**src/rtl/usb2_ep_arbiter_if.sv**
```systemverilog
// Protocol-layer side of the endpoint buffer arbiter.
//   master : protocol layer (token/transaction pulses, write stream, read address,
//            commit/arm pulses; receives ready, read data, length, acks, toggle, errors)
//   slave  : arbiter
interface usb2_ep_arbiter_if;
  logic       xfer_start;
  logic [3:0] xfer_ep;
  logic       xfer_end;

  logic [8:0] prot_buf_in_addr;
  logic [7:0] prot_buf_in_data;
  logic       prot_buf_in_wren;
  logic       prot_buf_in_ready;
  logic       prot_buf_in_commit;
  logic [9:0] prot_buf_in_commit_len;
  logic       prot_buf_in_commit_ack;

  logic [8:0] prot_buf_out_addr;
  logic [7:0] prot_buf_out_q;
  logic [9:0] prot_buf_out_len;
  logic       prot_buf_out_hasdata;
  logic       prot_buf_out_arm;
  logic       prot_buf_out_arm_ack;

  logic       prot_data_toggle;
  logic       err_bad_ep;
  logic       err_timeout;

  modport master (
    output xfer_start, xfer_ep, xfer_end,
    output prot_buf_in_addr, prot_buf_in_data, prot_buf_in_wren,
    output prot_buf_in_commit, prot_buf_in_commit_len,
    output prot_buf_out_addr, prot_buf_out_arm,
    input  prot_buf_in_ready, prot_buf_in_commit_ack,
    input  prot_buf_out_q, prot_buf_out_len, prot_buf_out_hasdata, prot_buf_out_arm_ack,
    input  prot_data_toggle, err_bad_ep, err_timeout
  );

  modport slave (
    input  xfer_start, xfer_ep, xfer_end,
    input  prot_buf_in_addr, prot_buf_in_data, prot_buf_in_wren,
    input  prot_buf_in_commit, prot_buf_in_commit_len,
    input  prot_buf_out_addr, prot_buf_out_arm,
    output prot_buf_in_ready, prot_buf_in_commit_ack,
    output prot_buf_out_q, prot_buf_out_len, prot_buf_out_hasdata, prot_buf_out_arm_ack,
    output prot_data_toggle, err_bad_ep, err_timeout
  );
endinterface

```
**src/rtl/usb2_ep_arbiter.sv**
```systemverilog
// Shares the protocol layer's single endpoint buffer interface between NUM_EP endpoints.
// Locks onto the token's endpoint, routes write stream / read data / status to it with no
// added latency, sequences commit/arm handshakes with a timeout, and keeps per-endpoint
// data toggles (endpoint 0 toggle is always DATA0).
// Ports:
//   phy_clk, reset        clock, synchronous active-high reset
//   prot                  protocol-side bus (slave modport)
//   ep_buf_in_*/out_*     endpoint-side broadcast and per-endpoint vectors
//   toggle_clear          per-endpoint force of the toggle to DATA0
module usb2_ep_arbiter #(
  parameter int unsigned NUM_EP      = 4,
  parameter int unsigned ACK_TIMEOUT = 16
) (
  input  logic                   phy_clk,
  input  logic                   reset,
  usb2_ep_arbiter_if.slave       prot,
  output logic [8:0]             ep_buf_in_addr,
  output logic [7:0]             ep_buf_in_data,
  output logic [9:0]             ep_buf_in_commit_len,
  output logic [8:0]             ep_buf_out_addr,
  output logic [NUM_EP-1:0]      ep_buf_in_wren,
  input  logic [NUM_EP-1:0]      ep_buf_in_ready,
  output logic [NUM_EP-1:0]      ep_buf_in_commit,
  input  logic [NUM_EP-1:0]      ep_buf_in_commit_ack,
  input  logic [8*NUM_EP-1:0]    ep_buf_out_q,
  input  logic [10*NUM_EP-1:0]   ep_buf_out_len,
  input  logic [NUM_EP-1:0]      ep_buf_out_hasdata,
  output logic [NUM_EP-1:0]      ep_buf_out_arm,
  input  logic [NUM_EP-1:0]      ep_buf_out_arm_ack,
  input  logic [NUM_EP-1:0]      toggle_clear
);

  localparam int unsigned SEL_W = (NUM_EP > 1) ? $clog2(NUM_EP) : 1;
  localparam int unsigned CNT_W = $clog2(ACK_TIMEOUT + 1);

  typedef enum logic [2:0] {IDLE, ACTIVE, CMT, ARM, DRAIN} state_e;

  state_e             state_q, state_d;
  logic [SEL_W-1:0]   sel_q, sel_d;
  logic [CNT_W-1:0]   cnt_q, cnt_d;
  logic               pend_arm_q, pend_arm_d;
  logic               pend_end_q, pend_end_d;
  logic               hs_arm_q, hs_arm_d;
  logic               commit_ack_q, commit_ack_d;
  logic               arm_ack_q, arm_ack_d;
  logic               err_bad_ep_q, err_bad_ep_d;
  logic               err_timeout_q, err_timeout_d;
  logic [NUM_EP-1:0]  toggle_q, toggle_d;

  logic               flip;
  logic               hs_ack;
  logic               hs_expired;
  logic               end_req;

  logic [7:0]         q_arr   [NUM_EP];
  logic [9:0]         len_arr [NUM_EP];

  // Unpack the per-endpoint read buses.
  for (genvar i = 0; i < NUM_EP; i++) begin : g_unpack
    assign q_arr[i]   = ep_buf_out_q[8*i +: 8];
    assign len_arr[i] = ep_buf_out_len[10*i +: 10];
  end

  // Broadcast buses and zero-latency routing to/from the selected endpoint.
  always_comb begin
    ep_buf_in_addr       = prot.prot_buf_in_addr;
    ep_buf_in_data       = prot.prot_buf_in_data;
    ep_buf_in_commit_len = prot.prot_buf_in_commit_len;
    ep_buf_out_addr      = prot.prot_buf_out_addr;

    ep_buf_in_wren   = '0;
    ep_buf_in_commit = '0;
    ep_buf_out_arm   = '0;
    ep_buf_in_wren[sel_q]   = (state_q == ACTIVE) & prot.prot_buf_in_wren;
    ep_buf_in_commit[sel_q] = (state_q == CMT);
    ep_buf_out_arm[sel_q]   = (state_q == ARM);

    prot.prot_buf_out_q       = q_arr[sel_q];
    prot.prot_buf_in_ready    = (state_q != IDLE) & ep_buf_in_ready[sel_q];
    prot.prot_buf_out_hasdata = (state_q != IDLE) & ep_buf_out_hasdata[sel_q];
    prot.prot_buf_out_len     = (state_q != IDLE) ? len_arr[sel_q] : 10'd0;

    prot.prot_buf_in_commit_ack = commit_ack_q;
    prot.prot_buf_out_arm_ack   = arm_ack_q;
    prot.prot_data_toggle       = toggle_q[sel_q];
    prot.err_bad_ep             = err_bad_ep_q;
    prot.err_timeout            = err_timeout_q;
  end

  // Next-state, handshake sequencing and toggle update.
  always_comb begin
    state_d       = state_q;
    sel_d         = sel_q;
    cnt_d         = (cnt_q == CNT_W'(ACK_TIMEOUT)) ? cnt_q : cnt_q + 1'b1;
    pend_arm_d    = pend_arm_q;
    pend_end_d    = pend_end_q;
    hs_arm_d      = hs_arm_q;
    commit_ack_d  = 1'b0;
    arm_ack_d     = 1'b0;
    err_bad_ep_d  = 1'b0;
    err_timeout_d = 1'b0;
    flip          = 1'b0;
    toggle_d      = toggle_q;

    hs_ack     = hs_arm_q ? ep_buf_out_arm_ack[sel_q] : ep_buf_in_commit_ack[sel_q];
    // cnt_q counts cycles already spent in the state, so this is the ACK_TIMEOUT-th one.
    hs_expired = (cnt_q == CNT_W'(ACK_TIMEOUT - 1));
    end_req    = pend_end_q | prot.xfer_end;

    unique case (state_q)
      IDLE: begin
        if (prot.xfer_start) begin
          if (prot.xfer_ep >= 4'(NUM_EP)) begin
            err_bad_ep_d = 1'b1;
          end else begin
            sel_d   = SEL_W'(prot.xfer_ep);
            state_d = ACTIVE;
          end
        end
      end
      ACTIVE: begin
        if (prot.xfer_end) begin
          state_d = IDLE;
        end else if (prot.prot_buf_in_commit) begin
          // Commit wins a tie; a coincident arm waits in the pend flag.
          state_d    = CMT;
          hs_arm_d   = 1'b0;
          pend_arm_d = pend_arm_q | prot.prot_buf_out_arm;
        end else if (prot.prot_buf_out_arm | pend_arm_q) begin
          state_d    = ARM;
          hs_arm_d   = 1'b1;
          pend_arm_d = 1'b0;
        end
      end
      CMT, ARM: begin
        pend_arm_d = pend_arm_q | prot.prot_buf_out_arm;
        pend_end_d = end_req;
        if (hs_ack) begin
          state_d      = DRAIN;
          flip         = 1'b1;
          commit_ack_d = ~hs_arm_q;
          arm_ack_d    = hs_arm_q;
        end else if (hs_expired) begin
          err_timeout_d = 1'b1;
          state_d       = end_req ? IDLE : ACTIVE;
        end
      end
      DRAIN: begin
        // Wait out a stretched ack so it is not counted twice.
        pend_arm_d = pend_arm_q | prot.prot_buf_out_arm;
        pend_end_d = end_req;
        if (!hs_ack || hs_expired) begin
          state_d = end_req ? IDLE : ACTIVE;
        end
      end
      default: state_d = IDLE;
    endcase

    if (state_d == IDLE) begin
      pend_arm_d = 1'b0;
      pend_end_d = 1'b0;
    end
    if (state_d != state_q) begin
      cnt_d = '0;
    end

    for (int unsigned i = 1; i < NUM_EP; i++) begin
      if (flip && (sel_q == SEL_W'(i))) begin
        toggle_d[i] = ~toggle_q[i];
      end
    end
    toggle_d    = toggle_d & ~toggle_clear;
    toggle_d[0] = 1'b0;
  end

  // State register.
  always_ff @(posedge phy_clk) begin
    if (reset) begin
      state_q       <= IDLE;
      sel_q         <= '0;
      cnt_q         <= '0;
      pend_arm_q    <= 1'b0;
      pend_end_q    <= 1'b0;
      hs_arm_q      <= 1'b0;
      commit_ack_q  <= 1'b0;
      arm_ack_q     <= 1'b0;
      err_bad_ep_q  <= 1'b0;
      err_timeout_q <= 1'b0;
      toggle_q      <= '0;
    end else begin
      state_q       <= state_d;
      sel_q         <= sel_d;
      cnt_q         <= cnt_d;
      pend_arm_q    <= pend_arm_d;
      pend_end_q    <= pend_end_d;
      hs_arm_q      <= hs_arm_d;
      commit_ack_q  <= commit_ack_d;
      arm_ack_q     <= arm_ack_d;
      err_bad_ep_q  <= err_bad_ep_d;
      err_timeout_q <= err_timeout_d;
      toggle_q      <= toggle_d;
    end
  end

endmodule

```
**src/flat_wrapper.sv**
```systemverilog
// flat-port wrapper written by rule: the top's interface ports become plain ports
module usb2_ep_arbiter_flat 
#(
  parameter int unsigned NUM_EP      = 4,
  parameter int unsigned ACK_TIMEOUT = 16
)
  (phy_clk, reset, ep_buf_in_addr, ep_buf_in_data, ep_buf_in_commit_len, ep_buf_out_addr, ep_buf_in_wren, ep_buf_in_ready, ep_buf_in_commit, ep_buf_in_commit_ack, ep_buf_out_q, ep_buf_out_len, ep_buf_out_hasdata, ep_buf_out_arm, ep_buf_out_arm_ack, toggle_clear, prot_xfer_start, prot_xfer_ep, prot_xfer_end, prot_prot_buf_in_addr, prot_prot_buf_in_data, prot_prot_buf_in_wren, prot_prot_buf_in_commit, prot_prot_buf_in_commit_len, prot_prot_buf_out_addr, prot_prot_buf_out_arm, prot_prot_buf_in_ready, prot_prot_buf_in_commit_ack, prot_prot_buf_out_q, prot_prot_buf_out_len, prot_prot_buf_out_hasdata, prot_prot_buf_out_arm_ack, prot_prot_data_toggle, prot_err_bad_ep, prot_err_timeout);
  usb2_ep_arbiter_if prot_i ();
  input  logic phy_clk;
  input  logic reset;
  output logic [8:0] ep_buf_in_addr;
  output logic [7:0] ep_buf_in_data;
  output logic [9:0] ep_buf_in_commit_len;
  output logic [8:0] ep_buf_out_addr;
  output logic [NUM_EP-1:0] ep_buf_in_wren;
  input  logic [NUM_EP-1:0] ep_buf_in_ready;
  output logic [NUM_EP-1:0] ep_buf_in_commit;
  input  logic [NUM_EP-1:0] ep_buf_in_commit_ack;
  input  logic [8*NUM_EP-1:0] ep_buf_out_q;
  input  logic [10*NUM_EP-1:0] ep_buf_out_len;
  input  logic [NUM_EP-1:0] ep_buf_out_hasdata;
  output logic [NUM_EP-1:0] ep_buf_out_arm;
  input  logic [NUM_EP-1:0] ep_buf_out_arm_ack;
  input  logic [NUM_EP-1:0] toggle_clear;
  input wire logic [$bits(prot_i.xfer_start)-1:0] prot_xfer_start;
  input wire logic [$bits(prot_i.xfer_ep)-1:0] prot_xfer_ep;
  input wire logic [$bits(prot_i.xfer_end)-1:0] prot_xfer_end;
  input wire logic [$bits(prot_i.prot_buf_in_addr)-1:0] prot_prot_buf_in_addr;
  input wire logic [$bits(prot_i.prot_buf_in_data)-1:0] prot_prot_buf_in_data;
  input wire logic [$bits(prot_i.prot_buf_in_wren)-1:0] prot_prot_buf_in_wren;
  input wire logic [$bits(prot_i.prot_buf_in_commit)-1:0] prot_prot_buf_in_commit;
  input wire logic [$bits(prot_i.prot_buf_in_commit_len)-1:0] prot_prot_buf_in_commit_len;
  input wire logic [$bits(prot_i.prot_buf_out_addr)-1:0] prot_prot_buf_out_addr;
  input wire logic [$bits(prot_i.prot_buf_out_arm)-1:0] prot_prot_buf_out_arm;
  output wire logic [$bits(prot_i.prot_buf_in_ready)-1:0] prot_prot_buf_in_ready;
  output wire logic [$bits(prot_i.prot_buf_in_commit_ack)-1:0] prot_prot_buf_in_commit_ack;
  output wire logic [$bits(prot_i.prot_buf_out_q)-1:0] prot_prot_buf_out_q;
  output wire logic [$bits(prot_i.prot_buf_out_len)-1:0] prot_prot_buf_out_len;
  output wire logic [$bits(prot_i.prot_buf_out_hasdata)-1:0] prot_prot_buf_out_hasdata;
  output wire logic [$bits(prot_i.prot_buf_out_arm_ack)-1:0] prot_prot_buf_out_arm_ack;
  output wire logic [$bits(prot_i.prot_data_toggle)-1:0] prot_prot_data_toggle;
  output wire logic [$bits(prot_i.err_bad_ep)-1:0] prot_err_bad_ep;
  output wire logic [$bits(prot_i.err_timeout)-1:0] prot_err_timeout;
  assign prot_i.xfer_start = prot_xfer_start;
  assign prot_i.xfer_ep = prot_xfer_ep;
  assign prot_i.xfer_end = prot_xfer_end;
  assign prot_i.prot_buf_in_addr = prot_prot_buf_in_addr;
  assign prot_i.prot_buf_in_data = prot_prot_buf_in_data;
  assign prot_i.prot_buf_in_wren = prot_prot_buf_in_wren;
  assign prot_i.prot_buf_in_commit = prot_prot_buf_in_commit;
  assign prot_i.prot_buf_in_commit_len = prot_prot_buf_in_commit_len;
  assign prot_i.prot_buf_out_addr = prot_prot_buf_out_addr;
  assign prot_i.prot_buf_out_arm = prot_prot_buf_out_arm;
  assign prot_prot_buf_in_ready = prot_i.prot_buf_in_ready;
  assign prot_prot_buf_in_commit_ack = prot_i.prot_buf_in_commit_ack;
  assign prot_prot_buf_out_q = prot_i.prot_buf_out_q;
  assign prot_prot_buf_out_len = prot_i.prot_buf_out_len;
  assign prot_prot_buf_out_hasdata = prot_i.prot_buf_out_hasdata;
  assign prot_prot_buf_out_arm_ack = prot_i.prot_buf_out_arm_ack;
  assign prot_prot_data_toggle = prot_i.prot_data_toggle;
  assign prot_err_bad_ep = prot_i.err_bad_ep;
  assign prot_err_timeout = prot_i.err_timeout;
  usb2_ep_arbiter #(.NUM_EP(NUM_EP), .ACK_TIMEOUT(ACK_TIMEOUT)) u_core (.phy_clk(phy_clk), .reset(reset), .prot(prot_i), .ep_buf_in_addr(ep_buf_in_addr), .ep_buf_in_data(ep_buf_in_data), .ep_buf_in_commit_len(ep_buf_in_commit_len), .ep_buf_out_addr(ep_buf_out_addr), .ep_buf_in_wren(ep_buf_in_wren), .ep_buf_in_ready(ep_buf_in_ready), .ep_buf_in_commit(ep_buf_in_commit), .ep_buf_in_commit_ack(ep_buf_in_commit_ack), .ep_buf_out_q(ep_buf_out_q), .ep_buf_out_len(ep_buf_out_len), .ep_buf_out_hasdata(ep_buf_out_hasdata), .ep_buf_out_arm(ep_buf_out_arm), .ep_buf_out_arm_ack(ep_buf_out_arm_ack), .toggle_clear(toggle_clear));
endmodule
```
**config.mk**
```make
export PLATFORM = ihp-sg13g2
export DESIGN_NAME = usb2_ep_arbiter_flat
export DESIGN_NICKNAME = d
export VERILOG_FILES = /design/src/rtl/usb2_ep_arbiter_if.sv /design/src/rtl/usb2_ep_arbiter.sv /design/src/flat_wrapper.sv
export SDC_FILE = /design/constraint.sdc
export NUM_CORES = 1
export LEC_CHECK = 0
export BUFFER_PORTS_ARGS = -buffer_cell sg13g2_buf_2
export CORE_ASPECT_RATIO = 1.75
export CORE_MARGIN = 20
export CORE_UTILIZATION = 25
export CTS_BUF_LIST = sg13g2_buf_4 sg13g2_buf_8
export CTS_CLUSTER_DIAMETER = 200
export CTS_CLUSTER_SIZE = 8
export DETAILED_ROUTE_END_ITERATION = 10
export GPL_ROUTABILITY_DRIVEN = 0
export PLACE_DENSITY = 0.66
export SLEW_MARGIN = 20
export SYNTH_ARGS = -nofsm -noshare
export SYNTH_HDL_FRONTEND = slang
export SYNTH_SLANG_ARGS = --single-unit
```
**constraint.sdc**
```tcl
create_clock -name phy_clk -period 3.9 [get_ports phy_clk]
set_input_delay 0.78 -clock phy_clk [delete_from_list [all_inputs] [get_ports phy_clk]]
set_output_delay 0.78 -clock phy_clk [all_outputs]
set_load 0.03 [all_outputs]
```
* Yosys cells after proc, flatten, opt, wreduce, memory -nomap -nowiden
Index checks and enable logic that the tools add are counted.
Word-level totals: bits in registers 21, bits in latches 0, memory bits (writable) 0, ROM bits 0, input bits 139, output and inout bits 73, word-level logic and storage cells 114, memories kept 0
Operators by class: $add $sub $neg 1, multipliers 0, div/mod/pow operators 0, magnitude comparators 4, equal/unequal tests 12, shifts and indexed selects 0, multiplexer cells 43, bitwise gates (word level) 21, reductions and logical operators 21
Operator list (count):
- 10-bit two-way mux | 3
- 3-bit two-way mux | 8
- 10-bit binary-select mux with 2-bit select | 1
- 1-bit two-way mux | 20
- 4-bit bitwise AND | 4
- 8-bit binary-select mux with 2-bit select | 1
- 8-bit two-way mux | 2
- 3-bit case mux with 4 select lines | 1
- 3-bit OR reduction | 4
- 1-bit binary-select mux with 2-bit select | 5
- 1-bit inverter | 10
- 3-bit AND reduction | 3
- 3-bit by 2-bit equality test with 1-bit output, second input constant | 2
- 3-bit logical NOT | 2
- 2-bit OR reduction | 3
- 5-bit by 1-bit adder with 5-bit output, second input constant | 1
- 5-bit by 4-bit equality test with 1-bit output, second input constant | 1
- 5-bit equality test, second input constant | 1
- 2-bit equality test, second input constant | 2
- 4-bit by 3-bit greater-or-equal comparator with 1-bit output, second input constant | 1
- 1-bit logical AND | 4
- 4-bit inverter | 1
- 2-bit nonzero test | 2
- 1-bit bitwise AND | 3
- 16 further kinds | 17

* Depth between registers and ports, before layout
Gate-level depths: netlist of the first run.
depth after elaboration 9, gate-level depth with buffers 7, mapped depth without buffers 6

* Worst setup path after synthesis of the first run
No wires, ideal clock.
path kind input port to output port, from in prot_prot_buf_in_wren, to out ep_buf_in_wren[0], data arrival time 1252 ps, data required time 3120 ps, slack 1868 ps, stages 2, path buffers 0, cell sequence nand3b_1 > nor3_1
Between the ends: cells in the longest elaborated chain, start to end 2
Ends and longest elaborated chain:
- from (decl) | RTL line flat_wrapper.sv:30 | input wire logic [$bits(prot_i.prot_buf_in_wren)-1:0] prot_prot_buf_in_wren;
- 1-bit bitwise AND | RTL line usb2_ep_arbiter.sv:74 | ep_buf_in_wren[sel_q] = (state_q == ACTIVE) & prot.prot_buf_in_wren;
- 4-bit bitwise AND (no line)
- to (decl) | RTL line flat_wrapper.sv:15 | output logic [NUM_EP-1:0] ep_buf_in_wren;
Every way passes these cells.

* Final worst setup path of the first run
Same ends and word-level chain as after synthesis.

==> results of run 1 <==
[final timing paths]
check	startpoint	to	slack, ns
hold reg to reg	u_core.pend_arm_q$_SDFFE_PP0P_	u_core.pend_arm_q$_SDFFE_PP0P_	0.29
setup / recovery	prot_prot_buf_in_wren	ep_buf_in_wren[0]	1.68
setup reg to reg	u_core.sel_q[1]$_SDFFE_PP0P_	u_core.cnt_q[0]$_SDFFE_PP0N_	2.15
hold / removal	u_core.pend_arm_q$_SDFFE_PP0P_	u_core.pend_arm_q$_SDFFE_PP0P_	0.29
[final cells by class]
type | count | area share
inverters | 9 | 0.0106
repair buffers | 152 | 0.293
clock buffers | 5 | 0.0255
flip-flops and latches | 20 | 0.212
multi-input cells | 139 | 0.428
tie cells | 20 | 0.0314
[report_power, final]
part           internal, mW  switching (mW)  total, mW
clock                0.0943          0.0531      0.148
sequential            0.284         0.00358      0.287
combinational        0.0632          0.0474      0.111
total                 0.441           0.104      0.546
[synthesized netlist by cell type, drive strengths merged]
cell type and number:
a22oi 2, mux4 22, and2 8, a21oi 5
and3 2, nand4 1, inv 9, buf 48
nand3 1, nand2b 4, nand2 11, o21ai 6
a21o 1, or3 1, nor4 7, nor2 20
tiehi 1, mux2 4, or2 1, a221oi 4
nor2b 13, xor2 3, nor3 18, nand3b 2
xnor2 3, dfrbpq 20
[critical path, delay by kind of cell]
| family | cells | cell delay (ns) |
|---|---|---|
| buf+inv | 2 | 0.23 |
| simple gates | 2 | 0.43 |
[registers in the layout, indices dropped and copies added, names as in the netlist]
signal / count
u_core.prot.err_timeout: 1
u_core.prot.prot_buf_in_commit_ack: 1
u_core.prot.prot_buf_out_arm_ack: 1
u_core.toggle_q: 3
u_core.pend_end_q: 1
u_core.hs_arm_q: 1
u_core.pend_arm_q: 1
u_core.sel_q: 2
u_core.prot.err_bad_ep: 1
u_core.state_q: 3
u_core.cnt_q: 5
[per-stage QoR]
step / util / cell area [um^2] / worst slack, ns / std cells / hold WS (ns)
floorplan: - / 3510 / 1.87 / 236 / 0.265
global placement: 0.350 / 4510 / 1.68 / 340 / 0.284
detailed placement: 0.350 / 4510 / 1.69 / 340 / 0.285
CTS: 0.359 / 4620 / 1.68 / 345 / 0.293
global route: 0.359 / 4620 / 1.63 / 345 / 0.329
finish: 0.359 / 4620 / 1.68 / 345 / 0.288
[cell families after synthesis]
group,count (synthesis),synth area share
flip-flops,20,0.291
AO/OA/AOI/OAI,18,0.0570
buffers and inverters,57,0.120
other,1,0.00215
AND/OR/NAND/NOR,89,0.234
XOR/XNOR,6,0.0258
multiplexers,26,0.270
[placed cells by master (no fill, tap or decap), types with 6 or more instances in the layout]
cell type	count
mux4_1	22
nor3_1	18
nor4_1	7
nor2b_1	13
nor2_1	20
dfrbpq_1	20
tiehi	20
and2_1	8
buf_2	138
inv_1	9
buf_1	14
o21ai_1	6
nand2_1	11
[metal layers]
| layer | vias to the layer above | GRT usage |
|---|---|---|
| Metal5 | - | 0 |
| Metal2 | 855 | 0.144 |
| Metal1 | 1016 | - |
| Metal3 | 58 | 0.0948 |
| Metal4 | 0 | 0.00361 |
==> impl_metrics.ini, run 1 <==
[die]
rows = 39
core-area_um2 = 12900
die_h_um = 194
io_pins = 212
taps = 0
fp.dieArea_um2 = 24700
fp.dieW_um = 128
initial_core_util = 0.262

[detailed_routing]
ant_nets = 0
dr_wl_metal3_um = 4770
drtIter0Drc = 107
vias = 1929
vias_per_cell = 5.59
wl_per_cell_um = 30.5
wl_um = 10500
drt_drc_violations_left = 0
top_layer_used = Metal4
metal4_wirelength_um = 303
wl_metal2_um = 5440
firstDrtPassIters = 4

[setup_path]
cp_slowest_stage_delay_ns = 0.22
crit_path_cell_trace = buf_2 -> nand3b_1 -> nor3_1 -> buf_2
endpoint_kind = primary output
worstPathMaxFanout = 4
cp_common_cell = buf_2
cp-start-kind = input port
cp.arrival_ns = 1.44
r2r_cells = 7
critPathSlowestCell = nand3b_1
required_ns = 3.12
worstSetupPathType = input port to primary output

[clocking]
cts_setup_buffers = 0
clk_pin_slew_worst_paths_ns = 0.03
cts_tree = done
cts_root_buffer = buf_8
ctsResizeCount = 0
htree_levels = 2
cts_made_buffers = 5
clkSinkCount = 20
ctsHoldBuffers = 0
clock_path_buffers = 2
clk_latency_ns = 0.14

[pwr]
peakVddDrop_mv = 0.829
power_mw = 0.546
cellLeakagePower_nw = 539
powerDensity_nw_per_um2 = 118

[synthesis]
yosys_warnings = 1
synth_cell_type_count = 28
synthCells = 217
synth_top_cell_by_area = dfrbpq_1
synth_top_cell_area_share = 0.291
synth_top_cells_by_area = dfrbpq_1 29%, mux4_1 25%, buf_1 9.5%, nor3_1 4.8%, nor2_1 4.3%
ys_ff_latch = 20
ys_seq_area_frac = 0.291
syn_area_per_cell_um2 = 15.5
syn_area_um2 = 3370

[final_layout]
multiInputGateArea_um2 = 1980
diodes = 0
nets = 486
fill_cells = 850
ff_latch_area_um2 = 980
drive_gt1_frac = 0.417
area_growth_pct = 37.2

[placement]
dp_hpwl_um = 9360
port_buffers = 138

[sta]
slew_headroom = 0.793
hold_violations = 0
fin_crit_sh = 0.570
final-max-slew-violation-count = 0
fmax_mhz = 450
drv_fanout = 0
setup_tns_ns = 0
worst_pin_slew_ns = 0.519
fin_skew_ns = 0.00465
rsz0062_at_grt = no
fin_crit_ns = 2.22
setup_viol = 0

[global_route]
grt_max_degree = 9
grt_pass1_vias = 2047
grt_overflow = 0
grt_pass1_wl_um = 15300
track_usage = 0.0590
antenna_found_initial = 0

[hold_path]
holdPathStages = 2
hold_path.class = flip-flop to flip-flop

[flow_run]
maxCapViolCount = 0

[run_status]
outcome = finished clean
(Power assumes the default switching activity.)
==> run 2: changes to the inputs <==
--- a/config.mk
+++ b/config.mk
@@ -5,6 +5,7 @@
 export SDC_FILE = /design/constraint.sdc
 export NUM_CORES = 1
 export LEC_CHECK = 0
+export ABC_AREA = 1
 export BUFFER_PORTS_ARGS = -buffer_cell sg13g2_buf_2
 export CORE_ASPECT_RATIO = 1.75
 export CORE_MARGIN = 20
@@ -14,7 +15,7 @@
 export CTS_CLUSTER_SIZE = 8
 export DETAILED_ROUTE_END_ITERATION = 10
 export GPL_ROUTABILITY_DRIVEN = 0
-export PLACE_DENSITY = 0.66
+export PLACE_DENSITY = 0.68
 export SLEW_MARGIN = 20
 export SYNTH_ARGS = -nofsm -noshare
 export SYNTH_HDL_FRONTEND = slang
==> constraint.sdc (replaced) <==
create_clock -name phy_clk -period 2.18 [get_ports phy_clk]
set_input_delay 0.436 -clock phy_clk [delete_from_list [all_inputs] [get_ports phy_clk]]
set_output_delay 0.436 -clock phy_clk [all_outputs]
set_load 0.03 [all_outputs]
==> run 2 against run 1 <==
  * Clock skew shrank 0.0018 ns
  * First-iteration DRC count grew 75%
  * Non-clock buffer count grew 1
  * Die area shrank 6.8%
  * Synthesized cell count grew 21%
  * Sequential cell count is the same
  * Sequential share of layout area grew 1.4 points
==> impl_metrics.ini, run 2 <==
[synthesis]
synthCells = 263
syn_area_per_cell_um2 = 11.7
synth_common_cells = 46 x buf_1, 40 x a22oi_1, 32 x nand2_1
ys_seq_area_frac = 0.320
yosys_warnings = 1
synth-main-ff-cell = dfrbpq_1
ys_ff_latch = 20
synth.most_common_cell = buf_1
synth_top_cell_area_share = 0.320
synth_cell_type_count = 23
synth_top_cells_by_area = dfrbpq_1 32%, a22oi_1 14%, buf_1 11%, nand2_1 7.6%, a21oi_1 6.5%
syn_area_um2 = 3060
synth_top_cell_by_area = dfrbpq_1

[detailed_routing]
firstDrtPassIters = 4
vias = 2079
wl_um = 10800
ant_nets = 0
vias_per_cell = 5.28
wl_per_cell_um = 27.5
drt_drc_violations_left = 0
drtIter0Drc = 187

[pwr]
peakVddDrop_mv = 3.59
cellLeakagePower_nw = 494
clkPwrFrac = 0.269
switching_share = 0.216
power_frac_seq = 0.522
switchingPower_mw = 0.213
power.internal_mw = 0.772
p_comb_frac = 0.209
powerDensity_nw_per_um2 = 227

[setup_path]
cp_common_cell = buf_1
cp-start-kind = flip-flop
worstSetupPathType = flip-flop to primary output
cp.arrival_ns = 1.34
critPathSlowestCell = dfrbpq_1
rr_startpoint = u_core.sel_q[1]$_SDFFE_PP0P_
endpoint_kind = primary output
required_ns = 1.74
crit_path_start = u_core.sel_q[0]$_SDFFE_PP0P_
crit_path_cell_trace = inv_2 -> nor2_2 -> buf_1 -> buf_1 -> a22oi_1 -> a21oi_1 -> buf_2
cp_slowest_stage_delay_ns = 0.23
worstPathMaxFanout = 8

[sta]
worst_pin_slew_ns = 0.464
rsz0062_at_grt = no
setup_viol = 0
fin_skew_ns = 0.00288
fin_crit_ns = 1.77
slew_headroom = 0.815
fin_crit_sh = 0.813
final-max-slew-violation-count = 0
fmax_mhz = 564
setup_tns_ns = 0
finalWorstSetupSlack_ns = 0.408
drv_fanout = 0
hold_violations = 0

[clocking]
cts_made_buffers = 5
htree_levels = 2
cts_root_buffer = buf_8
ctsHoldBuffers = 0
clk_latency_ns = 0.14
clk_pin_slew_worst_paths_ns = 0.03
clkSinkCount = 20
clock_path_buffers = 2
cts_setup_buffers = 0
ctsResizeCount = 0
cts_tree = done

[global_route]
track_usage = 0.0628
grt_pass1_wl_um = 15700
grt_overflow = 0
antenna_found_initial = 0
grt_max_degree = 9
grt_pass1_vias = 2155

[die]
core-area_um2 = 12000
fp.dieW_um = 124
io_pins = 212
die_h_um = 186
fp.dieArea_um2 = 23100
taps = 0
rows = 38
initial_core_util = 0.255

[final_layout]
drive_gt1_frac = 0.396
layout_commonest_cell = buf_2
reg_top3 = u_core.cnt_q x5, u_core.state_q x3, u_core.toggle_q x3
ff_latch_area_um2 = 980
largest_reg_flops = 5
regMostFlops = u_core.cnt_q
multiInputGateArea_um2 = 1640
final_cell_mix = 138 x buf_2, 40 x a22oi_1, 32 x nand2_1, 26 x nor2_1, 22 x a21oi_1
area_growth_pct = 41.9
nets = 535
fill_cells = 835
diodes = 0

[placement]
port_buffers = 138
pre_cts_slack_ns = 0.561
dp_hpwl_um = 9600

[hold_path]
hold_path.class = flip-flop to flip-flop
hold_start = u_core.toggle_q[3]$_SDFF_PP0_

[run_status]
outcome = finished clean

[flow_run]
maxCapViolCount = 0
[run 2: changes by cell type in the layout (fill, tap and decap cells not counted), moves of 7 or more]
cell	delta
nand2_1	+21
nand3_1	+7
inv_1	+8
a21oi_1	+17
a22oi_1	+38
mux4_1	-22
[run 2: layout make-up]
type,count,area share
inverter,18,0.0230
multi-input combinational,178,0.378
timing repair buffer,153,0.313
tie,20,0.0334
clock buffer,5,0.0271
sequential,20,0.225
[run 2: worst max-delay path, delay by kind of cell, from the launching register on]
kind                   cells  cell delay [ns]
and+or+nand+nor            1             0.13
DFF                        1             0.23
buffers and inverters      4             0.59
AOI/OAI and AO/OA          2             0.24
[run 2: worst paths after layout]
path / end / slack (ns) / cells past startpoint
worst max-delay path: prot_prot_buf_out_len[7] / 0.41 / 7
worst min-delay path: u_core.toggle_q[3]$_SDFF_PP0_ / 0.29 / 2
worst max register to register: u_core.cnt_q[4]$_SDFFE_PP0N_ / 0.73 / 10
worst min register to register: u_core.toggle_q[3]$_SDFF_PP0_ / 0.29 / 2
[run 2: through the flow]
stage          instances  cell area, um^2  power [mW]  utilization  hold slack, ns
6_report             394             4350       0.986        0.362           0.293
4_1_cts              394             4350       0.991        0.362           0.293
3_5_place_dp         389             4230       0.725        0.353           0.286
3_3_place_gp         389             4230       0.721        0.353           0.277
5_1_grt              394             4350        1.02        0.362           0.312
2_1_floorplan        282             3200       0.664            -           0.267
[run 2: power groups by stage]
stage	Combinational (mW)	Clock, mW	Sequential, mW
after floorplan	0.145	0	0.518
after global placement	0.203	0	0.518
after detailed placement	0.206	0	0.518
after CTS	0.207	0.270	0.514
after global routing	0.225	0.282	0.515
final	0.206	0.265	0.514
[run 2: cell families (layout without fill, tap and decap cells)]
logic type	Yosys count	after routing	share of synthesized area
xor+xnor	5	5	0.0237
buf+inv	64	176	0.142
other cells	1	20	0.00237
simple gates	108	108	0.297
flops	20	20	0.320
compound gates	65	65	0.216
[run 2: layer usage]
layer	global-route usage	wire, um	up-vias
Metal1	-	-	1127
Metal2	0.168	6010	893
Metal3	0.0902	4500	59
Metal4	0.00481	303	0
Metal5	0	0	-
==> run 3: changes to the inputs <==
==> constraint.sdc (replaced) <==
create_clock -name phy_clk -period 1.7 [get_ports phy_clk]
set_input_delay 0.34 -clock phy_clk [delete_from_list [all_inputs] [get_ports phy_clk]]
set_output_delay 0.34 -clock phy_clk [all_outputs]
set_load 0.03 [all_outputs]
==> run 3 against run 2 <==
  * Non-clock buffer count rose by 4
  * Hold slack worse by 0.0035 ns
  * Sequential share of layout area down 0.21 points
  * Cell area grew 0.92%
  * Sequential cell count stayed put
  * Largest cell class unchanged
  * Largest power group unchanged
==> impl_metrics.ini, run 3 (synthesis gave the netlist of run 2 again) <==
[pwr]
powerDensity_nw_per_um2 = 289
cellLeakagePower_nw = 492
power_mw = 1.27
peakVddDrop_mv = 3.44

[final_layout]
fill_cells = 826
multiInputGateArea_um2 = 1650
diodes = 0
nets = 539
stdcell_count = 398
reg_top3 = u_core.cnt_q x5, u_core.state_q x3, u_core.toggle_q x3
area_growth_pct = 43.2
regMostFlops = u_core.cnt_q
drive_gt1_frac = 0.405
utilization = 0.366
ff_latch_area_um2 = 980
largest_reg_flops = 5
design_area_um2 = 4390
final_cell_mix = 141 x buf_2, 40 x a22oi_1, 31 x nand2_1, 26 x nor2_1, 22 x a21oi_1
layout_commonest_cell = buf_2

[clocking]
cts_made_buffers = 5
htree_levels = 2
cts_setup_buffers = 0
clk_latency_ns = 0.14
cts_root_buffer = buf_8
ctsHoldBuffers = 0
cts_tree = done
ctsResizeCount = 0
clkSinkCount = 20
clk_pin_slew_worst_paths_ns = 0.03
clock_path_buffers = 2

[placement]
dp_hpwl_um = 9460
port_buffers = 138
place_inst = 393
pre_cts_slack_ns = 0.195
place_area_um2 = 4260

[die]
core-area_um2 = 12000
initial_core_util = 0.255
rows = 38
fp.dieW_um = 124
io_pins = 212
taps = 0
fp.dieArea_um2 = 23100
die_h_um = 186

[global_route]
grt_pass1_wl_um = 15200
grt_overflow = 0
grt_max_degree = 9
track_usage = 0.0609
antenna_found_initial = 0
grt_pass1_vias = 2080

[setup_path]
worstPathMaxFanout = 8
endpoint_kind = primary output
required_ns = 1.36
cp.arrival_ns = 1.20
r2r_cells = 10
cp-start-kind = flip-flop
worstSetupPathType = flip-flop to primary output

[detailed_routing]
vias = 2101
firstDrtPassIters = 4
top_layer_used = Metal4
metal4_wirelength_um = 357
vias_per_cell = 5.28
wl_per_cell_um = 26.4
wl_um = 10500
drtIter0Drc = 111
drt_drc_violations_left = 0
ant_nets = 0
dr_wl_metal3_um = 4510
wl_metal2_um = 5630

[sta]
whs_ns = 0.289
hold_violations = 0
worst_pin_slew_ns = 0.195
finalWorstSetupSlack_ns = 0.159
fmax_mhz = 649
fin_crit_sh = 0.907
setup_tns_ns = 0
fin_skew_ns = 0.00247
drv_fanout = 0
final-max-slew-violation-count = 0
setup_viol = 0
fin_crit_ns = 1.54
slew_headroom = 0.922
rsz0062_at_grt = no

[hold_path]
hold_path.class = flip-flop to flip-flop
holdPathStages = 2

[run_status]
outcome = finished clean

[flow_run]
maxCapViolCount = 0
[run 3: cell count changes in the layout (fill, tap and decap cells not counted)]
cell / delta
inv_2: +1
buf_1: +1
buf_2: +3
inv_1: -1
nand2_1: -1
nand2_2: +1
[run 3: final timing paths]
kind,slack [ns],start,end
max,0.16,u_core.sel_q[0]$_SDFFE_PP0P_,prot_prot_buf_out_hasdata
min,0.29,u_core.toggle_q[3]$_SDFF_PP0_,u_core.toggle_q[3]$_SDFF_PP0_
max reg2reg,0.29,u_core.sel_q[1]$_SDFFE_PP0P_,u_core.cnt_q[2]$_SDFFE_PP0N_
min reg2reg,0.29,u_core.toggle_q[3]$_SDFF_PP0_,u_core.toggle_q[3]$_SDFF_PP0_
[run 3: layer usage]
layer	GRT usage	vias up
Metal5	0	-
Metal4	0.00481	0
Metal3	0.0895	66
Metal2	0.160	898
Metal1	-	1137
[run 3: where the power goes]
group          total [mW]  internal, mW  switching (mW)
registers           0.660         0.653         0.00697
logic               0.264         0.123           0.141
clock network       0.343         0.217           0.126
[run 3: final cells by class]
cell class / count / share of cell area
Sequential cell: 20 / 0.223
Inverter: 18 / 0.0232
Timing Repair Buffer: 157 / 0.318
Tie cell: 20 / 0.0331
Clock buffer: 5 / 0.0269
Multi-Input combinational cell: 178 / 0.376
[run 3: worst max-delay path, stage by stage (launching register included)]
cell,delay (ns)
dfrbpq_1,0.23
inv_2,0.07
nor2_2,0.11
buf_2,0.15
buf_1,0.16
a22oi_1,0.10
a21oi_1,0.09
buf_2,0.14
